`src/rtl/sort_pkg.sv`:
```
// ----------------------------------------------------------------------------
// sort_pkg
// Shared definitions for the sort memory responder slice: default widths,
// response codes and the read/write FSM state encodings.
// ----------------------------------------------------------------------------
package sort_pkg;

   localparam int ADDR_WDTH_DFLT = 4;
   localparam int DATA_WDTH_DFLT = 32;
   localparam int RESP_WDTH_DFLT = 1;

   localparam int RESP_OKAY = 0;
   localparam int RESP_ERR  = 1;

   typedef enum logic {
      R_IDLE = 1'b0,
      R_DATA = 1'b1
   } r_state_e;

   typedef enum logic [1:0] {
      W_IDLE   = 2'd0,
      W_HAVE_A = 2'd1,
      W_HAVE_D = 2'd2,
      W_RESP   = 2'd3
   } w_state_e;

endpackage : sort_pkg

```
`src/rtl/sort_mem_responder_if.sv`:
```
// ----------------------------------------------------------------------------
// sort_mem_responder_if
// Valid/ready memory bus: read address (ar), read data (r), write address
// (aw), write data (w) and write response (b) channels.
//   master : drives request channels, consumes r and b
//   slave  : the responder side
// ----------------------------------------------------------------------------
interface sort_mem_responder_if #(
   parameter int ADDR_WDTH = sort_pkg::ADDR_WDTH_DFLT,
   parameter int DATA_WDTH = sort_pkg::DATA_WDTH_DFLT,
   parameter int RESP_WDTH = sort_pkg::RESP_WDTH_DFLT
);

   logic                 ar_valid;
   logic                 ar_ready;
   logic [ADDR_WDTH-1:0] ar_addr;

   logic                 r_valid;
   logic                 r_ready;
   logic [DATA_WDTH-1:0] r_data;
   logic [RESP_WDTH-1:0] r_resp;

   logic                 aw_valid;
   logic                 aw_ready;
   logic [ADDR_WDTH-1:0] aw_addr;

   logic                 w_valid;
   logic                 w_ready;
   logic [DATA_WDTH-1:0] w_data;

   logic                 b_valid;
   logic                 b_ready;
   logic [RESP_WDTH-1:0] b_resp;

   modport master (
      output ar_valid, ar_addr, r_ready, aw_valid, aw_addr, w_valid, w_data, b_ready,
      input  ar_ready, r_valid, r_data, r_resp, aw_ready, w_ready, b_valid, b_resp
   );

   modport slave (
      input  ar_valid, ar_addr, r_ready, aw_valid, aw_addr, w_valid, w_data, b_ready,
      output ar_ready, r_valid, r_data, r_resp, aw_ready, w_ready, b_valid, b_resp
   );

endinterface : sort_mem_responder_if

```
`src/rtl/sort_mem_array.sv`:
```
// ----------------------------------------------------------------------------
// sort_mem_array
// 2^ADDR_WDTH signed words, one registered read port, one write port,
// asynchronous clear of every word and of the read register.
//   clk, rst_n         : clock, async active-low clear
//   rd_en/rd_addr      : capture mem[rd_addr] into rd_data on the edge
//   rd_data            : registered read word, holds until next rd_en
//   wr_en/addr/data    : write port
// ----------------------------------------------------------------------------
module sort_mem_array #(
   parameter int ADDR_WDTH = 4,
   parameter int DATA_WDTH = 32
) (
   input  logic                        clk,
   input  logic                        rst_n,
   input  logic                        rd_en,
   input  logic        [ADDR_WDTH-1:0] rd_addr,
   output logic signed [DATA_WDTH-1:0] rd_data,
   input  logic                        wr_en,
   input  logic        [ADDR_WDTH-1:0] wr_addr,
   input  logic signed [DATA_WDTH-1:0] wr_data
);

   localparam int DEPTH = 1 << ADDR_WDTH;

   logic signed [DATA_WDTH-1:0] mem [DEPTH];

   // NOTE: the memory sits inside the reset branch on purpose -- every word
   // must read 0 after reset, so this storage is flops, not a RAM macro.
   // NOTE: non-blocking updates make a read on the same edge as a write to
   // that word see the old contents.
   always_ff @(posedge clk or negedge rst_n) begin
      if (!rst_n) begin
         for (int i = 0; i < DEPTH; i++) mem[i] <= '0;
         rd_data <= '0;
      end else begin
         if (wr_en) mem[wr_addr] <= wr_data;
         if (rd_en) rd_data <= mem[rd_addr];
      end
   end

endmodule : sort_mem_array

```
`src/rtl/sort_mem_responder.sv`:
```
// ----------------------------------------------------------------------------
// sort_mem_responder
// Memory-backed responder with independent read and write FSMs.
//   clk, rst_n : clock (rising edge), async active-low reset
//   arr_size   : number of valid words (used only with range checking)
//   bus        : sort_mem_responder_if.slave (ar/r/aw/w/b channels)
// Build option: define SORT_MEM_RANGE_CHECK_EN to answer addresses
// >= arr_size with an error response (reads return 0, writes are dropped).
// ----------------------------------------------------------------------------
module sort_mem_responder
   import sort_pkg::*;
#(
   parameter int ADDR_WDTH = ADDR_WDTH_DFLT,
   parameter int DATA_WDTH = DATA_WDTH_DFLT,
   parameter int RESP_WDTH = RESP_WDTH_DFLT
) (
   input logic                 clk,
   input logic                 rst_n,
   input logic [ADDR_WDTH:0]   arr_size,
   sort_mem_responder_if.slave bus
);

   r_state_e r_state_q, r_state_d;
   w_state_e w_state_q, w_state_d;

   logic                 ar_fire;
   logic                 rd_oob, wr_oob;
   logic                 r_err_q, b_err_q;
   logic [DATA_WDTH-1:0] rd_data;

   logic                 aw_rdy, w_rdy, b_vld;
   logic                 wr_done;
   logic [ADDR_WDTH-1:0] wr_addr, aw_addr_q;
   logic [DATA_WDTH-1:0] wr_data, w_data_q;

`ifdef SORT_MEM_RANGE_CHECK_EN
   assign rd_oob = ({1'b0, bus.ar_addr} >= arr_size);
   assign wr_oob = ({1'b0, wr_addr}     >= arr_size);
`else
   logic unused_arr_size;
   assign unused_arr_size = ^arr_size;
   assign rd_oob = 1'b0;
   assign wr_oob = 1'b0;
`endif

   // ---------------- read channel ----------------
   assign ar_fire = (r_state_q == R_IDLE) && bus.ar_valid;

   always_ff @(posedge clk or negedge rst_n) begin
      if (!rst_n) begin
         r_state_q <= R_IDLE;
         r_err_q   <= 1'b0;
      end else begin
         r_state_q <= r_state_d;
         if (ar_fire) r_err_q <= rd_oob;
      end
   end

   // Leaving R_DATA always goes to R_IDLE, so a read cannot be taken on the
   // same edge as the r transfer.
   always_comb begin
      r_state_d = r_state_q;
      unique case (r_state_q)
         R_IDLE:  if (bus.ar_valid) r_state_d = R_DATA;
         R_DATA:  if (bus.r_ready)  r_state_d = R_IDLE;
         default: r_state_d = R_IDLE;
      endcase
   end

   assign bus.ar_ready = (r_state_q == R_IDLE);
   assign bus.r_valid  = (r_state_q == R_DATA);
   assign bus.r_data   = r_err_q ? '0 : rd_data;
   assign bus.r_resp   = r_err_q ? RESP_WDTH'(RESP_ERR) : RESP_WDTH'(RESP_OKAY);

   // ---------------- write channel ----------------
   always_ff @(posedge clk or negedge rst_n) begin
      if (!rst_n) begin
         w_state_q <= W_IDLE;
         aw_addr_q <= '0;
         w_data_q  <= '0;
         b_err_q   <= 1'b0;
      end else begin
         w_state_q <= w_state_d;
         if (aw_rdy && bus.aw_valid) aw_addr_q <= bus.aw_addr;
         if (w_rdy  && bus.w_valid)  w_data_q  <= bus.w_data;
         if (wr_done)                b_err_q   <= wr_oob;
      end
   end

   // The pair completes on whichever edge delivers the second half; the
   // write takes the held half from its register and the other from the bus.
   always_comb begin
      // NOTE: every output gets a default first so no path leaves it unset,
      // which would otherwise infer a latch.
      w_state_d = w_state_q;
      aw_rdy    = 1'b0;
      w_rdy     = 1'b0;
      b_vld     = 1'b0;
      wr_done   = 1'b0;
      wr_addr   = bus.aw_addr;
      wr_data   = bus.w_data;
      unique case (w_state_q)
         W_IDLE: begin
            aw_rdy = 1'b1;
            w_rdy  = 1'b1;
            if (bus.aw_valid && bus.w_valid) begin
               wr_done   = 1'b1;
               w_state_d = W_RESP;
            end else if (bus.aw_valid) begin
               w_state_d = W_HAVE_A;
            end else if (bus.w_valid) begin
               w_state_d = W_HAVE_D;
            end
         end
         W_HAVE_A: begin
            w_rdy   = 1'b1;
            wr_addr = aw_addr_q;
            if (bus.w_valid) begin
               wr_done   = 1'b1;
               w_state_d = W_RESP;
            end
         end
         W_HAVE_D: begin
            aw_rdy  = 1'b1;
            wr_data = w_data_q;
            if (bus.aw_valid) begin
               wr_done   = 1'b1;
               w_state_d = W_RESP;
            end
         end
         W_RESP: begin
            b_vld = 1'b1;
            if (bus.b_ready) w_state_d = W_IDLE;
         end
         default: w_state_d = W_IDLE;
      endcase
   end

   assign bus.aw_ready = aw_rdy;
   assign bus.w_ready  = w_rdy;
   assign bus.b_valid  = b_vld;
   assign bus.b_resp   = b_err_q ? RESP_WDTH'(RESP_ERR) : RESP_WDTH'(RESP_OKAY);

   // ---------------- storage ----------------
   sort_mem_array #(
      .ADDR_WDTH (ADDR_WDTH),
      .DATA_WDTH (DATA_WDTH)
   ) u_mem (
      .clk     (clk),
      .rst_n   (rst_n),
      .rd_en   (ar_fire),
      .rd_addr (bus.ar_addr),
      .rd_data (rd_data),
      .wr_en   (wr_done && !wr_oob),
      .wr_addr (wr_addr),
      .wr_data (wr_data)
   );

endmodule : sort_mem_responder

```
`src/flat_wrapper.sv`:
```
// flat-port wrapper written by rule: the top's interface ports become plain ports
module sort_mem_responder_flat import sort_pkg::*;
#(
   parameter int ADDR_WDTH = ADDR_WDTH_DFLT,
   parameter int DATA_WDTH = DATA_WDTH_DFLT,
   parameter int RESP_WDTH = RESP_WDTH_DFLT
)
  (clk, rst_n, arr_size, bus_ar_valid, bus_ar_addr, bus_r_ready, bus_aw_valid, bus_aw_addr, bus_w_valid, bus_w_data, bus_b_ready, bus_ar_ready, bus_r_valid, bus_r_data, bus_r_resp, bus_aw_ready, bus_w_ready, bus_b_valid, bus_b_resp);
  sort_mem_responder_if #(.ADDR_WDTH(ADDR_WDTH), .DATA_WDTH(DATA_WDTH), .RESP_WDTH(RESP_WDTH)) bus_i ();
  input logic clk;
  input logic rst_n;
  input logic [ADDR_WDTH:0] arr_size;
  input wire logic [$bits(bus_i.ar_valid)-1:0] bus_ar_valid;
  input wire logic [$bits(bus_i.ar_addr)-1:0] bus_ar_addr;
  input wire logic [$bits(bus_i.r_ready)-1:0] bus_r_ready;
  input wire logic [$bits(bus_i.aw_valid)-1:0] bus_aw_valid;
  input wire logic [$bits(bus_i.aw_addr)-1:0] bus_aw_addr;
  input wire logic [$bits(bus_i.w_valid)-1:0] bus_w_valid;
  input wire logic [$bits(bus_i.w_data)-1:0] bus_w_data;
  input wire logic [$bits(bus_i.b_ready)-1:0] bus_b_ready;
  output wire logic [$bits(bus_i.ar_ready)-1:0] bus_ar_ready;
  output wire logic [$bits(bus_i.r_valid)-1:0] bus_r_valid;
  output wire logic [$bits(bus_i.r_data)-1:0] bus_r_data;
  output wire logic [$bits(bus_i.r_resp)-1:0] bus_r_resp;
  output wire logic [$bits(bus_i.aw_ready)-1:0] bus_aw_ready;
  output wire logic [$bits(bus_i.w_ready)-1:0] bus_w_ready;
  output wire logic [$bits(bus_i.b_valid)-1:0] bus_b_valid;
  output wire logic [$bits(bus_i.b_resp)-1:0] bus_b_resp;
  assign bus_i.ar_valid = bus_ar_valid;
  assign bus_i.ar_addr = bus_ar_addr;
  assign bus_i.r_ready = bus_r_ready;
  assign bus_i.aw_valid = bus_aw_valid;
  assign bus_i.aw_addr = bus_aw_addr;
  assign bus_i.w_valid = bus_w_valid;
  assign bus_i.w_data = bus_w_data;
  assign bus_i.b_ready = bus_b_ready;
  assign bus_ar_ready = bus_i.ar_ready;
  assign bus_r_valid = bus_i.r_valid;
  assign bus_r_data = bus_i.r_data;
  assign bus_r_resp = bus_i.r_resp;
  assign bus_aw_ready = bus_i.aw_ready;
  assign bus_w_ready = bus_i.w_ready;
  assign bus_b_valid = bus_i.b_valid;
  assign bus_b_resp = bus_i.b_resp;
  sort_mem_responder #(.ADDR_WDTH(ADDR_WDTH), .DATA_WDTH(DATA_WDTH), .RESP_WDTH(RESP_WDTH)) u_core (.clk(clk), .rst_n(rst_n), .arr_size(arr_size), .bus(bus_i));
endmodule
```
`config.mk`:
```
export PLATFORM = asap7
export DESIGN_NAME = sort_mem_responder_flat
export DESIGN_NICKNAME = d
export VERILOG_FILES = /design/src/rtl/sort_pkg.sv /design/src/rtl/sort_mem_responder_if.sv /design/src/rtl/sort_mem_array.sv /design/src/rtl/sort_mem_responder.sv /design/src/flat_wrapper.sv
export SDC_FILE = /design/constraint.sdc
export NUM_CORES = 1
export LEC_CHECK = 0
export ABC_AREA = 1
export ABC_CLOCK_PERIOD_IN_PS = 281
export BUFFER_PORTS_ARGS = -buffer_cell BUFx4_ASAP7_75t_R
export CAP_MARGIN = 10
export CORE_MARGIN = 1
export CORE_UTILIZATION = 55
export CORNER = BC
export DETAILED_ROUTE_END_ITERATION = 7
export PLACE_DENSITY = 0.78
export SYNTH_ARGS = -nofsm -noshare
export SYNTH_HDL_FRONTEND = slang
export SYNTH_SLANG_ARGS = --single-unit
```
`constraint.sdc`:
```
# times in ps, capacitances in fF
create_clock -name clk -period 281 [get_ports clk]
set_clock_uncertainty 15 [all_clocks]
set_input_delay 0 -clock clk [delete_from_list [all_inputs] [get_ports clk]]
set_output_delay 0 -clock clk [all_outputs]
set_load 5 [all_outputs]
```
`asap7_excerpts/config.mk`:
```
# Some lines of asap7/config.mk
# A value set with ?= is a default, which the design's own settings replace.
export DONT_USE_CELLS          = *x1p*_ASAP7* *xp*_ASAP7*
export DONT_USE_CELLS          += SDF* ICG*
export MIN_ROUTING_LAYER       ?= M2
export MIN_CLK_ROUTING_LAYER   ?= M4
export MAX_ROUTING_LAYER       ?= M7
```
`asap7_excerpts/tech.lef`:
```
# Some lines of asap7/lef/asap7_tech_1x_201209.lef
LAYER M2
  TYPE ROUTING ;
  DIRECTION HORIZONTAL ;
  WIDTH 0.018 ;
  PITCH 0.045 0.036 ;
END M2
LAYER M3
  TYPE ROUTING ;
  DIRECTION VERTICAL ;
  PITCH 0.036 ;
  WIDTH 0.018 ;
END M3
LAYER M4
  TYPE ROUTING ;
  DIRECTION HORIZONTAL ;
  PITCH 0.048 ;
  WIDTH 0.024 ;
END M4
LAYER M5
  TYPE ROUTING ;
  DIRECTION VERTICAL ;
  PITCH 0.048 ;
  WIDTH 0.024 ;
END M5
LAYER M6
  TYPE ROUTING ;
  DIRECTION HORIZONTAL ;
  PITCH 0.064 ;
  WIDTH 0.032 ;
END M6
LAYER M7
  TYPE ROUTING ;
  DIRECTION VERTICAL ;
  PITCH 0.064 ;
  WIDTH 0.032 ;
  TYPE ROUTING ;
  DIRECTION VERTICAL ;
END M7
# Some lines of asap7/lef/asap7sc7p5t_28_R_1x_220121a.lef
SITE asap7sc7p5t
  CLASS CORE ;
  SIZE 0.054 BY 0.270 ;
END asap7sc7p5t
```
`asap7_excerpts/setRC.tcl`:
```
# Some lines of asap7/setRC.tcl
# Resistance in kohm and capacitance in fF, per um of wire. Final timing uses extracted values instead.
set_layer_rc -layer M2 -resistance 4.62311E-02 -capacitance 1.84542E-01
set_layer_rc -layer M3 -resistance 3.63251E-02 -capacitance 1.53955E-01
set_layer_rc -layer M4 -resistance 2.03083E-02 -capacitance 1.89434E-01
set_layer_rc -layer M5 -resistance 1.93005E-02 -capacitance 1.71593E-01
set_layer_rc -layer M6 -resistance 1.18619E-02 -capacitance 1.76146E-01
set_layer_rc -layer M7 -resistance 1.25311E-02 -capacitance 1.47030E-01
set_wire_rc -signal -resistance 3.23151E-02 -capacitance 1.73323E-01
set_wire_rc -clock -resistance 5.13971E-02 -capacitance 1.44549E-01
```
`asap7_excerpts/cells.lib`:
```
/* Parts of the Liberty data used for synthesis and timing (excerpt, values as in the source).
   Cells: for some kinds of gate, the type with the most total area after synthesis (run 1). It also
   covers part of the worst setup path after layout (run 1). Delay tables are given for some arcs of
   that path. All files have the units and conditions of the first. Other cells, attributes and
   tables are omitted. */
/* asap7/lib/NLDM/asap7sc7p5t_AO_RVT_FF_nldm_211120.lib.gz */
library (asap7sc7p5t_AO_RVT_FF_nldm_211120) {
  delay_model : table_lookup;
  capacitive_load_unit (1,ff);
  leakage_power_unit : "1pW";
  time_unit : "1ps";
  voltage_unit : "1V";
  nom_temperature : 0;
  nom_voltage : 0.77;
  operating_conditions (PVT_0P77V_0C) {
    process : 1;
    temperature : 0;
    voltage : 0.77;
  }
  cell (AOI21x1_ASAP7_75t_R) {
    area : 0.11664;
    leakage_power () {
      value : 80.7926;
    }
    pin (Y) {
      direction : output;
      function : "(!A1 * !B) + (!A2 * !B)";
      max_capacitance : 23.04;
    }
    pin (A1) {
      direction : input;
      capacitance : 1.23979;
      rise_capacitance : 1.22328;
      fall_capacitance : 1.23979;
    }
    pin (A2) {
      direction : input;
      capacitance : 1.08977;
      rise_capacitance : 1.08884;
      fall_capacitance : 1.08977;
    }
    pin (B) {
      direction : input;
      capacitance : 1.24162;
      rise_capacitance : 1.24162;
      fall_capacitance : 1.23913;
    }
  }
}
/* asap7/lib/NLDM/asap7sc7p5t_INVBUF_RVT_FF_nldm_220122.lib.gz */
library (asap7sc7p5t_INVBUF_RVT_FF_nldm_211120) {
  cell (INVx1_ASAP7_75t_R) {
    area : 0.04374;
    leakage_power () {
      value : 32.6162;
    }
    pin (Y) {
      direction : output;
      function : "!A";
      max_capacitance : 46.08;
    }
    pin (A) {
      direction : input;
      capacitance : 0.683716;
      rise_capacitance : 0.683678;
      fall_capacitance : 0.683716;
    }
  }
}
/* asap7/lib/NLDM/asap7sc7p5t_OA_RVT_FF_nldm_211120.lib.gz */
library (asap7sc7p5t_OA_RVT_FF_nldm_211120) {
  cell (OAI21x1_ASAP7_75t_R) {
    area : 0.11664;
    leakage_power () {
      value : 91.5746;
    }
    pin (Y) {
      direction : output;
      function : "(!A1 * !A2) + (!B)";
      max_capacitance : 46.08;
    }
    pin (A1) {
      direction : input;
      capacitance : 1.23921;
      rise_capacitance : 1.23921;
      fall_capacitance : 1.22492;
    }
    pin (A2) {
      direction : input;
      capacitance : 1.07892;
      rise_capacitance : 1.07761;
      fall_capacitance : 1.07892;
    }
    pin (B) {
      direction : input;
      capacitance : 1.37889;
      rise_capacitance : 1.37827;
      fall_capacitance : 1.37889;
    }
  }
}
/* asap7/lib/NLDM/asap7sc7p5t_SIMPLE_RVT_FF_nldm_211120.lib.gz */
library (asap7sc7p5t_SIMPLE_RVT_FF_nldm_250407) {
  lu_table_template (delay_template_7x7) {
    variable_1 : input_net_transition;
    variable_2 : total_output_net_capacitance;
  }
  cell (NAND2x1_ASAP7_75t_R) {
    area : 0.08748;
    cell_leakage_power : 73.0228;
    leakage_power () {
      value : 73.0228;
    }
    pin (Y) {
      direction : output;
      function : "(!A) + (!B)";
      max_capacitance : 46.08;
    }
    pin (A) {
      direction : input;
      capacitance : 1.07898;
      rise_capacitance : 1.07898;
      fall_capacitance : 1.04531;
    }
    pin (B) {
      direction : input;
      capacitance : 1.08055;
      rise_capacitance : 1.07894;
      fall_capacitance : 1.08055;
    }
  }
  cell (NAND2x2_ASAP7_75t_R) {
    area : 0.1458;
    pin (Y) {
      direction : output;
      function : "(!A) + (!B)";
      max_capacitance : 92.16;
      timing () {
        related_pin : "B";
        timing_sense : negative_unate;
        timing_type : combinational;
        cell_fall (delay_template_7x7) {
          index_1 ("5, 10, 20, 40, 80, 160, 320");
          index_2 ("1.44, 2.88, 5.76, 11.52, 23.04, 46.08, 92.16");
          values ( \
            "5.19586, 6.74077, 9.7204, 15.5943, 27.2733, 50.5912, 97.2108", \
            "6.33679, 8.18775, 11.2237, 17.1119, 28.8092, 52.1383, 98.758", \
            "7.66387, 10.1078, 13.9841, 20.1783, 31.9038, 55.2383, 101.869", \
            "9.16517, 12.4305, 17.5801, 25.558, 38.0818, 61.4642, 108.167", \
            "10.6479, 14.888, 21.7986, 32.4248, 48.6971, 73.8867, 120.57", \
            "11.4928, 17.1735, 26.2761, 40.5253, 62.1803, 94.8745, 145.462", \
            "10.3385, 17.9382, 30.049, 48.7805, 77.8976, 121.511, 187.362" \
          );
        }
      }
    }
    pin (A) {
      direction : input;
      capacitance : 2.09909;
      rise_capacitance : 2.09909;
      fall_capacitance : 2.03619;
    }
    pin (B) {
      direction : input;
      capacitance : 2.22176;
      rise_capacitance : 2.21795;
      fall_capacitance : 2.22176;
    }
  }
}
/* asap7/lib/NLDM/asap7sc7p5t_SEQ_RVT_FF_nldm_220123.lib */
library (asap7sc7p5t_SEQ_RVT_FF_nldm_220123) {
  lu_table_template (delay_template_7x7) {
    variable_1 : input_net_transition;
    variable_2 : total_output_net_capacitance;
  }
  cell (DFFASRHQNx1_ASAP7_75t_R) {
    area : 0.37908;
    leakage_power () {
      value : 190.671;
    }
    pin (QN) {
      direction : output;
      function : "IQN";
      max_capacitance : 46.08;
      timing () {
        related_pin : "CLK";
        timing_sense : non_unate;
        timing_type : rising_edge;
        cell_rise (delay_template_7x7) {
          index_1 ("5, 10, 20, 40, 80, 160, 320");
          index_2 ("0.72, 1.44, 2.88, 5.76, 11.52, 23.04, 46.08");
          values ( \
            "36.9439, 40.4758, 46.3054, 55.9834, 72.4464, 103.23, 163.707", \
            "38.459, 42.001, 47.8334, 57.5094, 74.0094, 104.727, 165.441", \
            "41.1668, 44.7092, 50.5411, 60.2201, 76.7139, 107.432, 168.159", \
            "45.1073, 48.6359, 54.4694, 64.1477, 80.6348, 111.372, 172.001", \
            "50.24, 53.786, 59.6159, 69.2883, 85.7843, 116.456, 177.253", \
            "56.9003, 60.432, 66.263, 75.9417, 92.3965, 123.158, 183.723", \
            "64.9872, 68.507, 74.3301, 83.9773, 100.474, 131.281, 191.669" \
          );
        }
      }
    }
    pin (CLK) {
      direction : input;
      capacitance : 0.503152;
      rise_capacitance : 0.503152;
      fall_capacitance : 0.502958;
    }
    pin (D) {
      direction : input;
      capacitance : 0.623429;
      rise_capacitance : 0.623429;
      fall_capacitance : 0.620511;
    }
    pin (RESETN) {
      direction : input;
      capacitance : 0.802909;
      rise_capacitance : 0.802909;
      fall_capacitance : 0.800303;
    }
    pin (SETN) {
      direction : input;
      capacitance : 1.16446;
      rise_capacitance : 1.16211;
      fall_capacitance : 1.16446;
    }
    ff (IQN,IQNN) {
      clear : "!SETN";
      clocked_on : "CLK";
      next_state : "!D";
      preset : "!RESETN";
    }
  }
}
```
# Cells and area after synthesis (run 1), for the excerpt's cell types
[synth_cell_usage]
columns = ["cell_type", "count", "total_area_um2"]
rows = [
  ["DFFASRHQNx1", 583, 221.004],
  ["OAI21x1", 995, 116.057],
  ["NAND2x1", 597, 52.226],
  ["AOI21x1", 226, 26.361],
  ["INVx1", 589, 25.763],
  ["NAND2x2", 5, 0.729],
  ["other types (18)", 853, 87.145],
  ["total", 3848, 529.283],
]

# Slew, load and delay along the final worst setup path (run 1)
# Extracted parasitics: loads include the wires, and delays are computed at the effective capacitance, not at the whole load.
[layout_launch]
path_kind = "register to register"
launch_clk_at_ps = 84.5
[layout_arcs]
columns = ["cell_type", "arc", "edge_in_out", "wire_delay_in_ps", "in_slew_ps", "fanout", "load_cap_fF", "arc_delay_ps"]
rows = [
  ["DFFASRHQNx1", "CLK -> QN", "rise -> rise", 0.0, 14.6, 2, 3.13, 49.7],
  ["BUFx6f", "A -> Y", "rise -> rise", 0.5, 29.4, 5, 4.49, 17.8],
  ["NOR2x1", "A -> Y", "rise -> fall", 0.2, 8.6, 2, 2.39, 12.0],
  ["NAND2x1", "A -> Y", "fall -> rise", 0.2, 16.8, 1, 2.26, 15.9],
  ["NAND2x2", "B -> Y", "rise -> fall", 0.2, 20.3, 4, 8.34, 16.5],
  ["BUFx3", "A -> Y", "fall -> fall", 0.8, 24.9, 2, 2.98, 19.7],
  ["NOR3x1", "A -> Y", "fall -> rise", 0.2, 8.9, 4, 7.20, 23.8],
  ["NAND2x1", "B -> Y", "rise -> fall", 1.9, 50.3, 2, 2.22, 15.8],
  ["BUFx6f", "A -> Y", "fall -> fall", 0.2, 21.9, 26, 46.65, 26.4],
  ["OAI21x1", "A2 -> Y", "fall -> rise", 19.9, 76.0, 1, 0.92, 17.7],
]
[layout_capture]
arrival_ps = 323.9
required_ps = 326.0
slack_ps = 2.1

==> results of run 1 <==
-- repair_timing --
| item | 4_1_cts | 5_1_grt |
|---|---|---|
| setup endpoints to repair | 62 | 124 |
| hold buffers | 358 | 0 |
| endpoints found under the hold margin | 1166 | 0 |
| cloned | 0 | 1 |
| pin swaps | 1 | 5 |
| setup buffers | 2 | 8 |
-- sequential cells by signal (all words and copies together), names as in the netlist --
register and cells:
u_core.u_mem.mem 512, u_core.u_mem.rd_data 32, u_core.w_data_q 32, u_core.aw_addr_q 4, u_core.w_state_q 2, u_core.bus.r_valid 1
-- routing by layer --
| layer | global-route usage | vias to the layer above | wire length (um) |
|---|---|---|---|
| M3 | 0.3024 | 3135 | 6609 |
| M4 | 0.02789 | 135 | 2052 |
| M5 | 0.01129 | 0 | 138 |
| M6 | 0 | 0 | 0 |
| M2 | 0.3614 | 21890 | 4220 |
| M7 | 0 | - | 0 |
| M1 | - | 13640 | - |
-- cells by family (layout without fill, tap and decap cells) --
| logic type | count (synthesis) | in the layout | synth area share |
|---|---|---|---|
| flops | 583 | 583 | 0.4176 |
| other cells | 2 | 585 | 0.0001653 |
| compound gates | 1456 | 1456 | 0.3186 |
| buf+inv | 930 | 1344 | 0.09983 |
| simple gates | 877 | 877 | 0.1639 |
-- cell usage in the layout (no fill, tap or decap), types with 3 or more instances in the layout --
cell type                count
AND3x1_ASAP7_75t_R           3
AO21x1_ASAP7_75t_R         170
AOI211x1_ASAP7_75t_R        64
AOI21x1_ASAP7_75t_R        226
BUFx12_ASAP7_75t_R          10
BUFx16f_ASAP7_75t_R         29
BUFx2_ASAP7_75t_R          359
BUFx24_ASAP7_75t_R           6
BUFx3_ASAP7_75t_R          152
BUFx4_ASAP7_75t_R           81
BUFx4f_ASAP7_75t_R           3
BUFx6f_ASAP7_75t_R          87
BUFx8_ASAP7_75t_R           11
DFFASRHQNx1_ASAP7_75t_R    583
INVx1_ASAP7_75t_R          582
INVx2_ASAP7_75t_R            9
INVx3_ASAP7_75t_R            7
INVx4_ASAP7_75t_R            3
NAND2x1_ASAP7_75t_R        591
NAND2x2_ASAP7_75t_R         11
NAND3x1_ASAP7_75t_R        119
NAND3x2_ASAP7_75t_R         10
NOR2x1_ASAP7_75t_R         134
NOR2x2_ASAP7_75t_R           5
OAI21x1_ASAP7_75t_R        995
TIEHIx1_ASAP7_75t_R        583
-- power breakdown --
part | internal [uW] | switching (uW) | leakage (uW)
clock network | 1330 | 1150 | 0.0133
logic | 2910 | 6400 | 0.208
registers | 4790 | 523 | 0.0646
total | 9030 | 8070 | 0.286
-- cell type report --
cell class | count | area, um2 | area share
multi-input combinational | 2333 | 257.1 | 0.4170
inverter | 595 | 26.30 | 0.04265
tap | 286 | 8.340 | 0.01352
clock inverter | 8 | 0.6998 | 0.001135
sequential | 583 | 221.0 | 0.3584
timing repair buffer | 692 | 64.65 | 0.1048
tie | 585 | 25.59 | 0.04149
clock buffer | 49 | 12.98 | 0.02104
-- through the flow --
stage / setup WS, ps / std cells / utilization
floorplan: 10.57 / 4431 / -
global placement: 6.008 / 4706 / 0.6027
detailed placement: 0.6532 / 4706 / 0.6027
CTS: 2.461 / 5123 / 0.6448
global route: 1.168 / 5131 / 0.6475
finish: 2.133 / 5131 / 0.6475
-- worst max-delay path, stage by stage, from the launching register on --
cell,delay [ps]
DFFASRHQNx1_ASAP7_75t_R,50
BUFx6f_ASAP7_75t_R,18
NOR2x1_ASAP7_75t_R,12
NAND2x1_ASAP7_75t_R,16
NAND2x2_ASAP7_75t_R,16
BUFx3_ASAP7_75t_R,20
NOR3x1_ASAP7_75t_R,24
NAND2x1_ASAP7_75t_R,16
BUFx6f_ASAP7_75t_R,26
OAI21x1_ASAP7_75t_R,18
-- worst paths after layout --
path	end
worst max-delay path	u_core.u_mem.mem[18]$_DFFE_PN0P_
worst min-delay path	u_core.w_data_q[29]$_DFFE_PN0P_
worst max register to register	u_core.u_mem.mem[18]$_DFFE_PN0P_
worst min register to register	u_core.u_mem.mem[276]$_DFFE_PN0P_
max in group asynchronous	u_core.u_mem.mem[405]$_DFFE_PN0P_
min in group asynchronous	u_core.w_data_q[30]$_DFFE_PN0P_
==> PnR_summary.wiki, run 1 <==
{| class="wikitable"
! Metric !! Value
|-
| Outcome || completed
|-
| Share of async-settable or async-resettable flops after synthesis || 1.000
|-
| Number of detailed-routing iterations run before antenna repair || 4
|-
| Ports || 91
|-
| Worst-path fanout max || 26
|-
| Post-layout nets || 4,873
|-
| Distinct cell type count of the synthesized netlist || 24
|-
| Worst setup SP type || flop
|-
| Max-cap viol count || 0
|-
| HPWL after detailed placement || roughly 8000 um
|-
| Proportion of synthesized chip area in sequential cells || 0.4176
|-
| Power per standard cell area || between 20,000 and 30,000 mW/mm2
|-
| Type of the tightest min-delay check || in2reg
|-
| Reg2reg path depth || 9
|-
| Maximum number of pins on one net before global-route repair || approximately 130
|-
| Area fraction of the dominant cell type after synthesis || 0.4176
|-
| Clock tree from TritonCTS || done
|-
| Total routing usage reported by global routing || 0.1440
|-
| Vias after detailed routing || 38,800
|-
| Global route total overflow || 0
|-
| Static leakage || 0.2860 uW
|-
| Most frequent cell after synthesis || OAI21x1_ASAP7_75t_R
|-
| Global-route wire length before repair || slightly below 20,000 um
|-
| Non-Filler Cell Area, Final || just over 600 um2
|-
| Setup violation total in the final timing report || 0
|-
| Unrepaired setup endpoints after global routing || true
|-
| Number of flip-flops and latches in the synthesized netlist || between 500 and 600
|-
| Final Wtd Congestion || a little under 0.6
|-
| Total design power || roughly 17,000 uW
|-
| Vertical die dimension || approximately 33 um
|-
| Core Footprint || about 950 um2
|-
| Die area || 0.001090 mm2
|-
| Slew at the pin with the worst max-slew slack || approximately 270 ps
|-
| Dominant cell type by area after synthesis || DFFASRHQNx1_ASAP7_75t_R
|-
| Mean post-synth cell area || 0.1375 um2
|-
| Number of buffers added by the clock tree synthesis step || 31
|-
| Fraction of layout instances using a drive strength above 1 || 0.1631
|-
| Setup CP Type || reg2reg
|-
| Clock tree root driver cell || BUFx8_ASAP7_75t_R
|-
| Largest buffer count on any clock path || 3
|-
| H-tree level count || 1
|-
| Max Transition Viols Final || 0
|-
| Worst hold slack across all endpoints || 4.573 ps
|-
| Biggest area contributors in the synthesized netlist || DFFASRHQNx1_ASAP7_75t_R 42%, OAI21x1_ASAP7_75t_R 22%, NAND2x1_ASAP7_75t_R 9.9%
|-
| Routed vias/inst || 7.561
|-
| Worst relative slew slack || 0.1595
|-
| Count of buffers from port buffering || 83
|-
| Count of warnings emitted by yosys || 1
|-
| Starting Density || 0.5557
|-
| Die extent in x || between 30 and 40 um
|-
| Cell row count || around 110
|-
| Number of fill cells in the layout || 4,785
|-
| Post-detailed-route count of antenna-violating nets || 0
|-
| Hold depth || 9
|-
| Clk Latency, worst-skew pair || between 80 and 90 ps
|-
| Avg WL per Cell || about 2.5 um
|-
| Setup slack on the worst flop-to-flop path || roughly 2.1 ps
|-
| Data arrival time of the critical path || around 320 ps
|-
| Required @ worst endpoint || 326 ps
|-
| Clock-pin slew on the worst setup and hold paths || between 10 and 15 ps
|-
| Synthesized instance count || 3,848
|-
| Post-Place Cell Area || 574.0 um2
|-
| DR DRC count || 0
|-
| VDD IR-drop max || roughly 13,000 uV
|-
| Critical Path End Type || flop
|-
| Min Clock Period, post-route || roughly 280 ps
|-
| Area of the mapped netlist || 529.3 um2
|-
| Start of the worst register-to-register path || u_core.w_state_q[0]$_DFFE_PN0P_
|-
| Most instantiated cells after synthesis || 995 x OAI21x1_ASAP7_75t_R, 597 x NAND2x1_ASAP7_75t_R, 589 x INVx1_ASAP7_75t_R
|-
| Timing startpoint of the critical path || u_core.w_state_q[0]$_DFFE_PN0P_
|-
| Num Clock Sinks || 583
|-
| Final clock period utilization by the worst path || 0.9924
|-
| Antenna fix cells || 0
|-
| Primary flip-flop cell chosen by synthesis mapping || DFFASRHQNx1_ASAP7_75t_R
|-
| Final TNS setup || 0 ps
|-
| Layout overhead on the synthesized area || 16.51%
|-
| Via count of the first global-routing pass || between 30,000 and 40,000
|-
| Hold path startpoint || bus_w_data[29]
|-
| Max Clock Freq || between 3 and 4 GHz
|-
| Total routed wirelength || ~13,000 um
|-
| Final-report hold violation count || 0
|-
| Drt first-iter violations || 801
|}
Power figures use the tool's default switching activity.
==> run 2: changes to the inputs <==
--- a/config.mk
+++ b/config.mk
@@ -5,13 +5,14 @@
 export SDC_FILE = /design/constraint.sdc
 export NUM_CORES = 1
 export LEC_CHECK = 0
-export ABC_AREA = 1
+export ABC_AREA = 0
 export ABC_CLOCK_PERIOD_IN_PS = 281
 export BUFFER_PORTS_ARGS = -buffer_cell BUFx4_ASAP7_75t_R
 export CAP_MARGIN = 10
 export CORE_MARGIN = 1
 export CORE_UTILIZATION = 55
 export CORNER = BC
+export CTS_CLUSTER_DIAMETER = 20
 export DETAILED_ROUTE_END_ITERATION = 7
 export PLACE_DENSITY = 0.78
 export SYNTH_ARGS = -nofsm -noshare
==> PnR_summary.wiki, run 2 <==
{| class="wikitable"
! Metric !! Value
|-
| Outcome || completed (unchanged)
|-
| Total design power || 14,200 uW (was 17,110 uW)
|-
| Maximum number of pins on one net before global-route repair || 155 (was 125)
|-
| Cells along the critical path || BUFx6f, OR4x1, AO222x2, BUFx6f, NAND2x1, OA21x2 (was BUFx6f, NOR2x1, NAND2x1, NAND2x2, BUFx3, NOR3x1, NAND2x1, BUFx6f, OAI21x1)
|-
| Post-layout nets || 3,861 (was 4,873)
|-
| Reg2reg path depth || 6 (was 9)
|-
| Starting Density || 0.5553 (was 0.5557)
|-
| Via count of the first global-routing pass || 29,630 (was 33,580)
|-
| Power per standard cell area || 27,710 mW/mm2 (was 27,740 mW/mm2)
|-
| Number of fill cells in the layout || 3,790 (was 4,785)
|-
| Global-route wire length before repair || 17,040 um (was 19,660 um)
|-
| VDD IR-drop max || 10,690 uV (was 12,980 uV)
|-
| Clock-pin slew on the worst setup and hold paths || 15 ps (about the same)
|-
| Worst relative slew slack || 0.4554 (was 0.1595)
|-
| Area used by sequential logic in the layout || 221.0 um2 (unchanged)
|-
| Layout overhead on the synthesized area || 16.12% (was 16.51%)
|-
| Final TNS setup || 0 ps (unchanged)
|-
| Setup CP Type || reg2reg (unchanged)
|-
| Slowest stage delay, CP || 55 ps (was 50 ps)
|-
| Avg WL per Cell || 2.758 um (was 2.538 um)
|-
| Clock power frac || 0.157 (was 0.145)
|-
| Setup violation total in the final timing report || 0 (unchanged)
|-
| Max Transition Viols Final || 0 (unchanged)
|-
| Clk Latency, worst-skew pair || 81 ps (was 84 ps)
|-
| Non-Filler Cell Area, Final || 512.3 um2 (was 616.7 um2)
|-
| Core Footprint || 794.6 um2 (was 952.4 um2)
|-
| Static leakage || 0.2665 uW (was 0.2860 uW)
|-
| Fraction of layout instances using a drive strength above 1 || 0.3243 (was 0.1631)
|-
| Worst setup SP type || flop (unchanged)
|-
| Cell row count || 104 (was 114)
|-
| Count of warnings emitted by yosys || 1 (unchanged)
|-
| Internal power summed over all cells || 9276 uW (was 9035 uW)
|-
| Critical Path End Type || flop (unchanged)
|-
| Switching share of power || 0.3466 (was 0.4718)
|-
| Final clock period utilization by the worst path || 0.9863 (was 0.9924)
|-
| Count of buffers from port buffering || 83 (unchanged)
|-
| Synthesized instance count || 2,963 (was 3,848)
|-
| Most frequent cell after synthesis || NAND2x1_ASAP7_75t_R (was OAI21x1_ASAP7_75t_R)
|-
| Global route total overflow || 0 (unchanged)
|-
| Timing startpoint of the critical path || u_core.w_state_q[0]$_DFFE_PN0P_ (unchanged)
|-
| Unrepaired setup endpoints after global routing || false (was true)
|-
| Top reg by flops || u_core.u_mem.mem (unchanged)
|-
| Total routed wirelength || 11,280 um (was 13,020 um)
|-
| Number of detailed-routing iterations run before antenna repair || 4 (unchanged)
|-
| Post-Place Cell Area || 478.3 um2 (was 574.0 um2)
|-
| Share of async-settable or async-resettable flops after synthesis || 1.000 (unchanged)
|-
| Largest buffer count on any clock path || 3 (unchanged)
|-
| Vias after detailed routing || 33,280 (was 38,800)
|-
| Commonest non-fill, non-tap cell in the layout || NAND2x1_ASAP7_75t_R (was OAI21x1_ASAP7_75t_R)
|-
| Clock tree from TritonCTS || done (unchanged)
|-
| Dominant cell type by area after synthesis || DFFASRHQNx1_ASAP7_75t_R (unchanged)
|-
| Final Wtd Congestion || 0.5886 (was 0.5847)
|-
| Max reg flops || 512 (unchanged)
|-
| Number of flip-flops and latches in the synthesized netlist || 583 (unchanged)
|-
| Mean post-synth cell area || 0.1489 um2 (was 0.1375 um2)
|-
| Die area || 919.5 um2 (was 0.001090 mm2)
|-
| Total routing usage reported by global routing || 0.1446 (was 0.1440)
|-
| Flop pwr share || 0.456 (was 0.311)
|-
| Number of buffers added by the clock tree synthesis step || 29 (was 31)
|-
| Post-detailed-route count of antenna-violating nets || 0 (unchanged)
|-
| Registers with the highest flip-flop counts || u_core.u_mem.mem x512, u_core.u_mem.rd_data x32, u_core.w_data_q x32 (unchanged)
|-
| Biggest area contributors in the synthesized netlist || DFFASRHQNx1_ASAP7_75t_R 50%, NAND2x1_ASAP7_75t_R 13%, OA21x2_ASAP7_75t_R 9.7% (was DFFASRHQNx1_ASAP7_75t_R 42%, OAI21x1_ASAP7_75t_R 22%, NAND2x1_ASAP7_75t_R 9.9%)
|-
| HPWL after detailed placement || 6970 um (was 8081 um)
|-
| Area fraction of the dominant cell type after synthesis || 0.5009 (was 0.4176)
|-
| Data arrival time of the critical path || 320 ps (was 324 ps)
|-
| Start of the worst register-to-register path || u_core.w_state_q[0]$_DFFE_PN0P_ (unchanged)
|-
| Type of the tightest min-delay check || in2async (was in2reg)
|-
| Max Clock Freq || 3.608 GHz (was 3.586 GHz)
|-
| Core occupancy in the finished layout || 0.6448 (was 0.6475)
|-
| Min Clock Period, post-route || 277.2 ps (was 278.9 ps)
|-
| Die extent in x || 30.32 um (was 33.02 um)
|-
| Most instantiated cells after synthesis || 655 x NAND2x1_ASAP7_75t_R, 583 x DFFASRHQNx1_ASAP7_75t_R, 418 x OA21x2_ASAP7_75t_R (was 995 x OAI21x1_ASAP7_75t_R, 597 x NAND2x1_ASAP7_75t_R, 589 x INVx1_ASAP7_75t_R)
|-
| Drt first-iter violations || 928 (was 801)
|-
| Primary flip-flop cell chosen by synthesis mapping || DFFASRHQNx1_ASAP7_75t_R (unchanged)
|-
| Critical Path Sink || u_core.u_mem.mem[56]$_DFFE_PN0P_ (was u_core.u_mem.mem[18]$_DFFE_PN0P_)
|-
| Commonest cells after routing, fill and taps aside || 648 x NAND2x1_ASAP7_75t_R, 583 x DFFASRHQNx1_ASAP7_75t_R, 583 x TIEHIx1_ASAP7_75t_R (was 995 x OAI21x1_ASAP7_75t_R, 591 x NAND2x1_ASAP7_75t_R, 583 x DFFASRHQNx1_ASAP7_75t_R, 583 x TIEHIx1_ASAP7_75t_R, 582 x INVx1_ASAP7_75t_R)
|-
| DR DRC count || 0 (unchanged)
|-
| Num Clock Sinks || 583 (unchanged)
|-
| Proportion of synthesized chip area in sequential cells || 0.5009 (was 0.4176)
|-
| CP most frequent cell || BUFx6f_ASAP7_75t_R
|-
| Worst-path fanout max || 20 (was 26)
|-
| Antenna fix cells || 0 (unchanged)
|-
| Max-cap viol count || 0 (unchanged)
|-
| NetSw || 4921 uW (was 8071 uW)
|-
| Slowest cell on crit path || DFFASRHQNx1_ASAP7_75t_R (unchanged)
|-
| Required @ worst endpoint || 324 ps (was 326 ps)
|-
| Destination of the worst register-to-register timing path || u_core.u_mem.mem[56]$_DFFE_PN0P_ (was u_core.u_mem.mem[18]$_DFFE_PN0P_)
|-
| H-tree level count || 1 (unchanged)
|-
| Multi-input gate area in the final layout || 191.2 um2 (was 257.1 um2)
|-
| Vertical die dimension || 30.32 um (was 33.02 um)
|-
| Final-report hold violation count || 0 (unchanged)
|-
| Distinct cell type count of the synthesized netlist || 26 (was 24)
|-
| Proportion of power drawn by combinational gates || 0.387 (was 0.545)
|-
| Setup slack on the worst flop-to-flop path || 4 ps (was 2 ps)
|-
| Area of the mapped netlist || 441.2 um2 (was 529.3 um2)
|-
| Slew at the pin with the worst max-slew slack || 174.3 ps (was 269.0 ps)
|-
| Routed vias/inst || 8.134 (was 7.561)
|-
| Ports || 91 (unchanged)
|-
| Clock tree root driver cell || BUFx8_ASAP7_75t_R (unchanged)
|}
run 2: cell count changes in the layout (fill, tap and decap cells not counted), sizes merged, moves of 62 or more:
cell    previous run  this run
AOI211            64         2
AOI21            226       129
OAI21            995        66
AND3               3       134
NOR2             139        35
OA21               0       418
NAND3            129         0
OR4                0        70
OA211              0       160
INV              603       184
BUF              741       558
AO33               0        64
run 2: stage by stage:
| step | setup slack, ps | std cells | hold WS (ps) |
|---|---|---|---|
| floorplan | 9.600 | 3546 | -31.90 |
| global placement | 11.67 | 3742 | -2.926 |
| detailed placement | 9.363 | 3742 | -2.593 |
| CTS | 5.710 | 4089 | 0.7847 |
| global route | 0.1745 | 4091 | 1.291 |
| finish | 3.844 | 4091 | 2.230 |
run 2: area by class of cell:
type                    instances  area share
clock buffers                  41     0.02134
clock inverters                11    0.001878
inverters                     173     0.01488
multi-input cells            1920      0.3732
flip-flops and latches        583      0.4314
well taps                     261     0.01486
tie cells                     585     0.04994
repair buffers                517     0.09252
run 2: timing repair:
action,in CTS,in global routing
endpoints found under the hold margin,998,0
setup buffers,0,1
endpoints found under the setup margin,0,43
hold buffers,295,0
run 2: cell families (layout without fill, tap and decap cells):
logic type / count (synthesis) / in the layout / share of synthesized area
AOI/OAI and AO/OA: 1016 / 1016 / 0.2505
other: 2 / 585 / 0.0001983
DFF: 583 / 583 / 0.5009
and+or+nand+nor: 904 / 904 / 0.1819
buffers and inverters: 458 / 742 / 0.06649
run 2: worst min-delay path by stage:
stage	startpoint	endpoint	slack, ps	depth (start not counted)
after floorplan	rst_n	u_core.aw_addr_q[0]$_DFFE_PN0P_	-32	0
after detailed placement	bus_r_ready	u_core.bus.r_valid$_DFF_PN0_	-3	2
after global routing	bus_w_data[16]	u_core.w_data_q[16]$_DFFE_PN0P_	1	8
final	rst_n	u_core.u_mem.mem[441]$_DFFE_PN0P_	2	7
after CTS	bus_w_data[16]	u_core.w_data_q[16]$_DFFE_PN0P_	0.8	8
after global placement	bus_r_ready	u_core.bus.r_valid$_DFF_PN0_	-3	2
run 2: power by group through the flow:
stage	sequential (uW)	clock, uW	combinational [uW]
6_report	6470	2230	5500
5_1_grt	6530	2300	5690
4_1_cts	6470	2220	5440
3_5_place_dp	6550	0	5280
3_3_place_gp	6510	0	5200
2_1_floorplan	6430	0	4580
run 2: critical path, delay by kind of cell, from the launching register on:
family                 cells  cell delay (ps)
DFF                        1               55
buffers and inverters      2               44
AOI/OAI and AO/OA          2               58
and+or+nand+nor            2               58
run 2: per-layer routing:
| metal | track usage | vias up | routed length, um |
|---|---|---|---|
| M1 | - | 11230 | - |
| M2 | 0.3531 | 18510 | 3376 |
| M3 | 0.3012 | 3284 | 5664 |
| M4 | 0.03333 | 247 | 2003 |
| M5 | 0.02122 | 3 | 235 |
| M6 | 0.0001348 | 2 | 0 |
| M7 | 0.0003606 | - | 3 |
==> run 3: changes to the inputs <==
--- a/config.mk
+++ b/config.mk
@@ -9,6 +9,7 @@
 export ABC_CLOCK_PERIOD_IN_PS = 281
 export BUFFER_PORTS_ARGS = -buffer_cell BUFx4_ASAP7_75t_R
 export CAP_MARGIN = 10
+export CORE_ASPECT_RATIO = 0.9
 export CORE_MARGIN = 1
 export CORE_UTILIZATION = 55
 export CORNER = BC
==> PnR_summary.wiki, run 3 (same netlist as run 2, synthesis figures left out) <==
{| class="wikitable"
! Metric !! Value
|-
| Outcome || complete, but fails checks (was completed)
|-
| Violated checks || max-slew violations
|-
| Largest buffer count on any clock path || 3 (unchanged)
|-
| Die extent in x || 31.86 um (was 30.32 um)
|-
| Critical Path End Type || flop (unchanged)
|-
| Ports || 91 (unchanged)
|-
| Count of buffers from port buffering || 83 (unchanged)
|-
| Avg WL per Cell || 2.699 um (was 2.758 um)
|-
| Slew at the pin with the worst max-slew slack || 333.7 ps (was 174.3 ps)
|-
| Clock tree root driver cell || BUFx8_ASAP7_75t_R (unchanged)
|-
| Cell row count || 99 (was 104)
|-
| Total routed wirelength || 11,050 um (was 11,280 um)
|-
| Max reg flops || 512 (unchanged)
|-
| Max Clock Freq || 3.650 GHz (was 3.608 GHz)
|-
| VDD IR-drop max || 11,830 uV (was 10,690 uV)
|-
| Layout overhead on the synthesized area || 16.32% (was 16.12%)
|-
| Final Wtd Congestion || 0.5906 (was 0.5886)
|-
| Min Clock Period, post-route || 274.0 ps (was 277.2 ps)
|-
| Clk Latency, worst-skew pair || 81 ps (about the same)
|-
| Number of detailed-routing iterations run before antenna repair || 4 (unchanged)
|-
| Number of fill cells in the layout || 4,144 (was 3,790)
|-
| Data arrival time of the critical path || 318 ps (was 320 ps)
|-
| Worst-path fanout max || 23 (was 20)
|-
| Core Footprint || 796.8 um2 (was 794.6 um2)
|-
| DR DRC count || 0 (unchanged)
|-
| Commonest cells after routing, fill and taps aside || 650 x NAND2x1_ASAP7_75t_R, 583 x DFFASRHQNx1_ASAP7_75t_R, 583 x TIEHIx1_ASAP7_75t_R (was 648 x NAND2x1_ASAP7_75t_R, 583 x DFFASRHQNx1_ASAP7_75t_R, 583 x TIEHIx1_ASAP7_75t_R)
|-
| Post-detailed-route count of antenna-violating nets || 0 (unchanged)
|-
| H-tree level count || 1 (unchanged)
|-
| Fraction of layout instances using a drive strength above 1 || 0.3267 (was 0.3243)
|-
| Power per standard cell area || 28,010 mW/mm2 (was 27,710 mW/mm2)
|-
| Num Clock Sinks || 583 (unchanged)
|-
| Final-report hold violation count || 0 (unchanged)
|-
| Max Transition Viols Final || 22 (was 0)
|-
| Required @ worst endpoint || 325 ps (was 324 ps)
|-
| Commonest non-fill, non-tap cell in the layout || NAND2x1_ASAP7_75t_R (unchanged)
|-
| Via count of the first global-routing pass || 28,210 (was 29,630)
|-
| HPWL after detailed placement || 7049 um (was 6970 um)
|-
| Worst setup SP type || flop (unchanged)
|-
| Drt first-iter violations || 1,041 (was 928)
|-
| Clock-pin slew on the worst setup and hold paths || 16 ps (was 15 ps)
|-
| Registers with the highest flip-flop counts || u_core.u_mem.mem x512, u_core.u_mem.rd_data x32, u_core.w_data_q x32 (unchanged)
|-
| Unrepaired setup endpoints after global routing || false (unchanged)
|-
| Static leakage || 0.2664 uW (was 0.2665 uW)
|-
| Number of buffers added by the clock tree synthesis step || 30 (was 29)
|-
| Post-Place Cell Area || 477.5 um2 (was 478.3 um2)
|-
| Vias after detailed routing || 32,930 (was 33,280)
|-
| Starting Density || 0.5538 (was 0.5553)
|-
| Antenna fix cells || 0 (unchanged)
|-
| Setup CP Type || reg2reg (unchanged)
|-
| Start of the worst register-to-register path || u_core.w_state_q[0]$_DFFE_PN0P_ (unchanged)
|-
| Maximum number of pins on one net before global-route repair || 130 (was 155)
|-
| Non-Filler Cell Area, Final || 513.2 um2 (was 512.3 um2)
|-
| Vertical die dimension || 28.87 um (was 30.32 um)
|-
| Total routing usage reported by global routing || 0.1430 (was 0.1446)
|-
| Final TNS setup || 0 ps (unchanged)
|-
| Clock tree from TritonCTS || done (unchanged)
|-
| Type of the tightest min-delay check || in2async (unchanged)
|-
| Setup violation total in the final timing report || 0 (unchanged)
|-
| Timing startpoint of the critical path || u_core.w_state_q[0]$_DFFE_PN0P_ (unchanged)
|-
| Die area || 919.7 um2 (was 919.5 um2)
|-
| Global route total overflow || 0 (unchanged)
|-
| Max-cap viol count || 0 (unchanged)
|-
| Top reg by flops || u_core.u_mem.mem (unchanged)
|-
| Post-layout nets || 3,877 (was 3,861)
|-
| Global-route wire length before repair || 16,550 um (was 17,040 um)
|-
| Routed vias/inst || 8.042 (was 8.134)
|-
| Worst relative slew slack || -0.04269 (was 0.4554)
|-
| Final clock period utilization by the worst path || 0.9750 (was 0.9863)
|-
| Worst hold slack across all endpoints || 1.880 ps (was 2.230 ps)
|}
[run 3: area by class of cell]
cell class | count | area [um2] | area share
Clock inverter | 5 | 0.4228 | 0.0008238
Inverter | 173 | 7.625 | 0.01486
Sequential cell | 583 | 221.0 | 0.4306
Multi-Input combinational cell | 1920 | 191.1 | 0.3723
Timing Repair Buffer | 532 | 47.49 | 0.09252
Tap cell | 248 | 7.232 | 0.01409
Tie cell | 585 | 25.59 | 0.04986
Clock buffer | 49 | 12.80 | 0.02494
[run 3: timing repair]
item,in CTS,in global routing
setup buffers,0,3
hold buffers,303,0
hold endpoints to repair,1166,0
resized for setup,0,4
endpoints found under the setup margin,0,49
[run 3: final timing paths]
kind	slack, ps	to	cells after the start
setup / recovery	7	u_core.u_mem.mem[150]$_DFFE_PN0P_	8
max in group asynchronous	77	u_core.u_mem.mem[151]$_DFFE_PN0P_	8
setup reg to reg	7	u_core.u_mem.mem[150]$_DFFE_PN0P_	8
hold / removal	2	u_core.u_mem.mem[425]$_DFFE_PN0P_	7
min in group clk	6	u_core.u_mem.rd_data[10]$_DFFE_PN0P_	5
hold reg to reg	26	u_core.u_mem.mem[197]$_DFFE_PN0P_	1
[run 3: where the power goes]
group	internal (uW)	switching (uW)	total [uW]
Sequential	5370	1100	6470
Clock	1290	1100	2390
Combinational	2810	2700	5510
[run 3: critical path, cell delays in order (launching register included)]
cell and delay (ps):
DFFASRHQNx1_ASAP7_75t_R 45, BUFx6f_ASAP7_75t_R 22, INVx2_ASAP7_75t_R 15, AO211x2_ASAP7_75t_R 20, BUFx2_ASAP7_75t_R 17, AO222x2_ASAP7_75t_R 39, BUFx4f_ASAP7_75t_R 26, NAND2x1_ASAP7_75t_R 16
OA21x2_ASAP7_75t_R 17
[run 3: layer usage]
| metal | wire length (um) | global-route usage |
|---|---|---|
| M2 | 3603 | 0.3730 |
| M3 | 5239 | 0.2793 |
| M6 | 4 | 0 |
| M4 | 2057 | 0.04245 |
| M5 | 145 | 0.01256 |
| M7 | 3 | 0 |
[run 3: stage by stage]
step                power (uW)    util  instances  setup slack (ps)
floorplan                11010       -       3546             9.600
global route             14740  0.6442       4095             3.340
detailed placement       11810  0.5993       3734             11.49
finish                   14370  0.6442       4095             7.020
CTS                      14300  0.6436       4091             5.446
global placement         11730  0.5993       3734             12.92
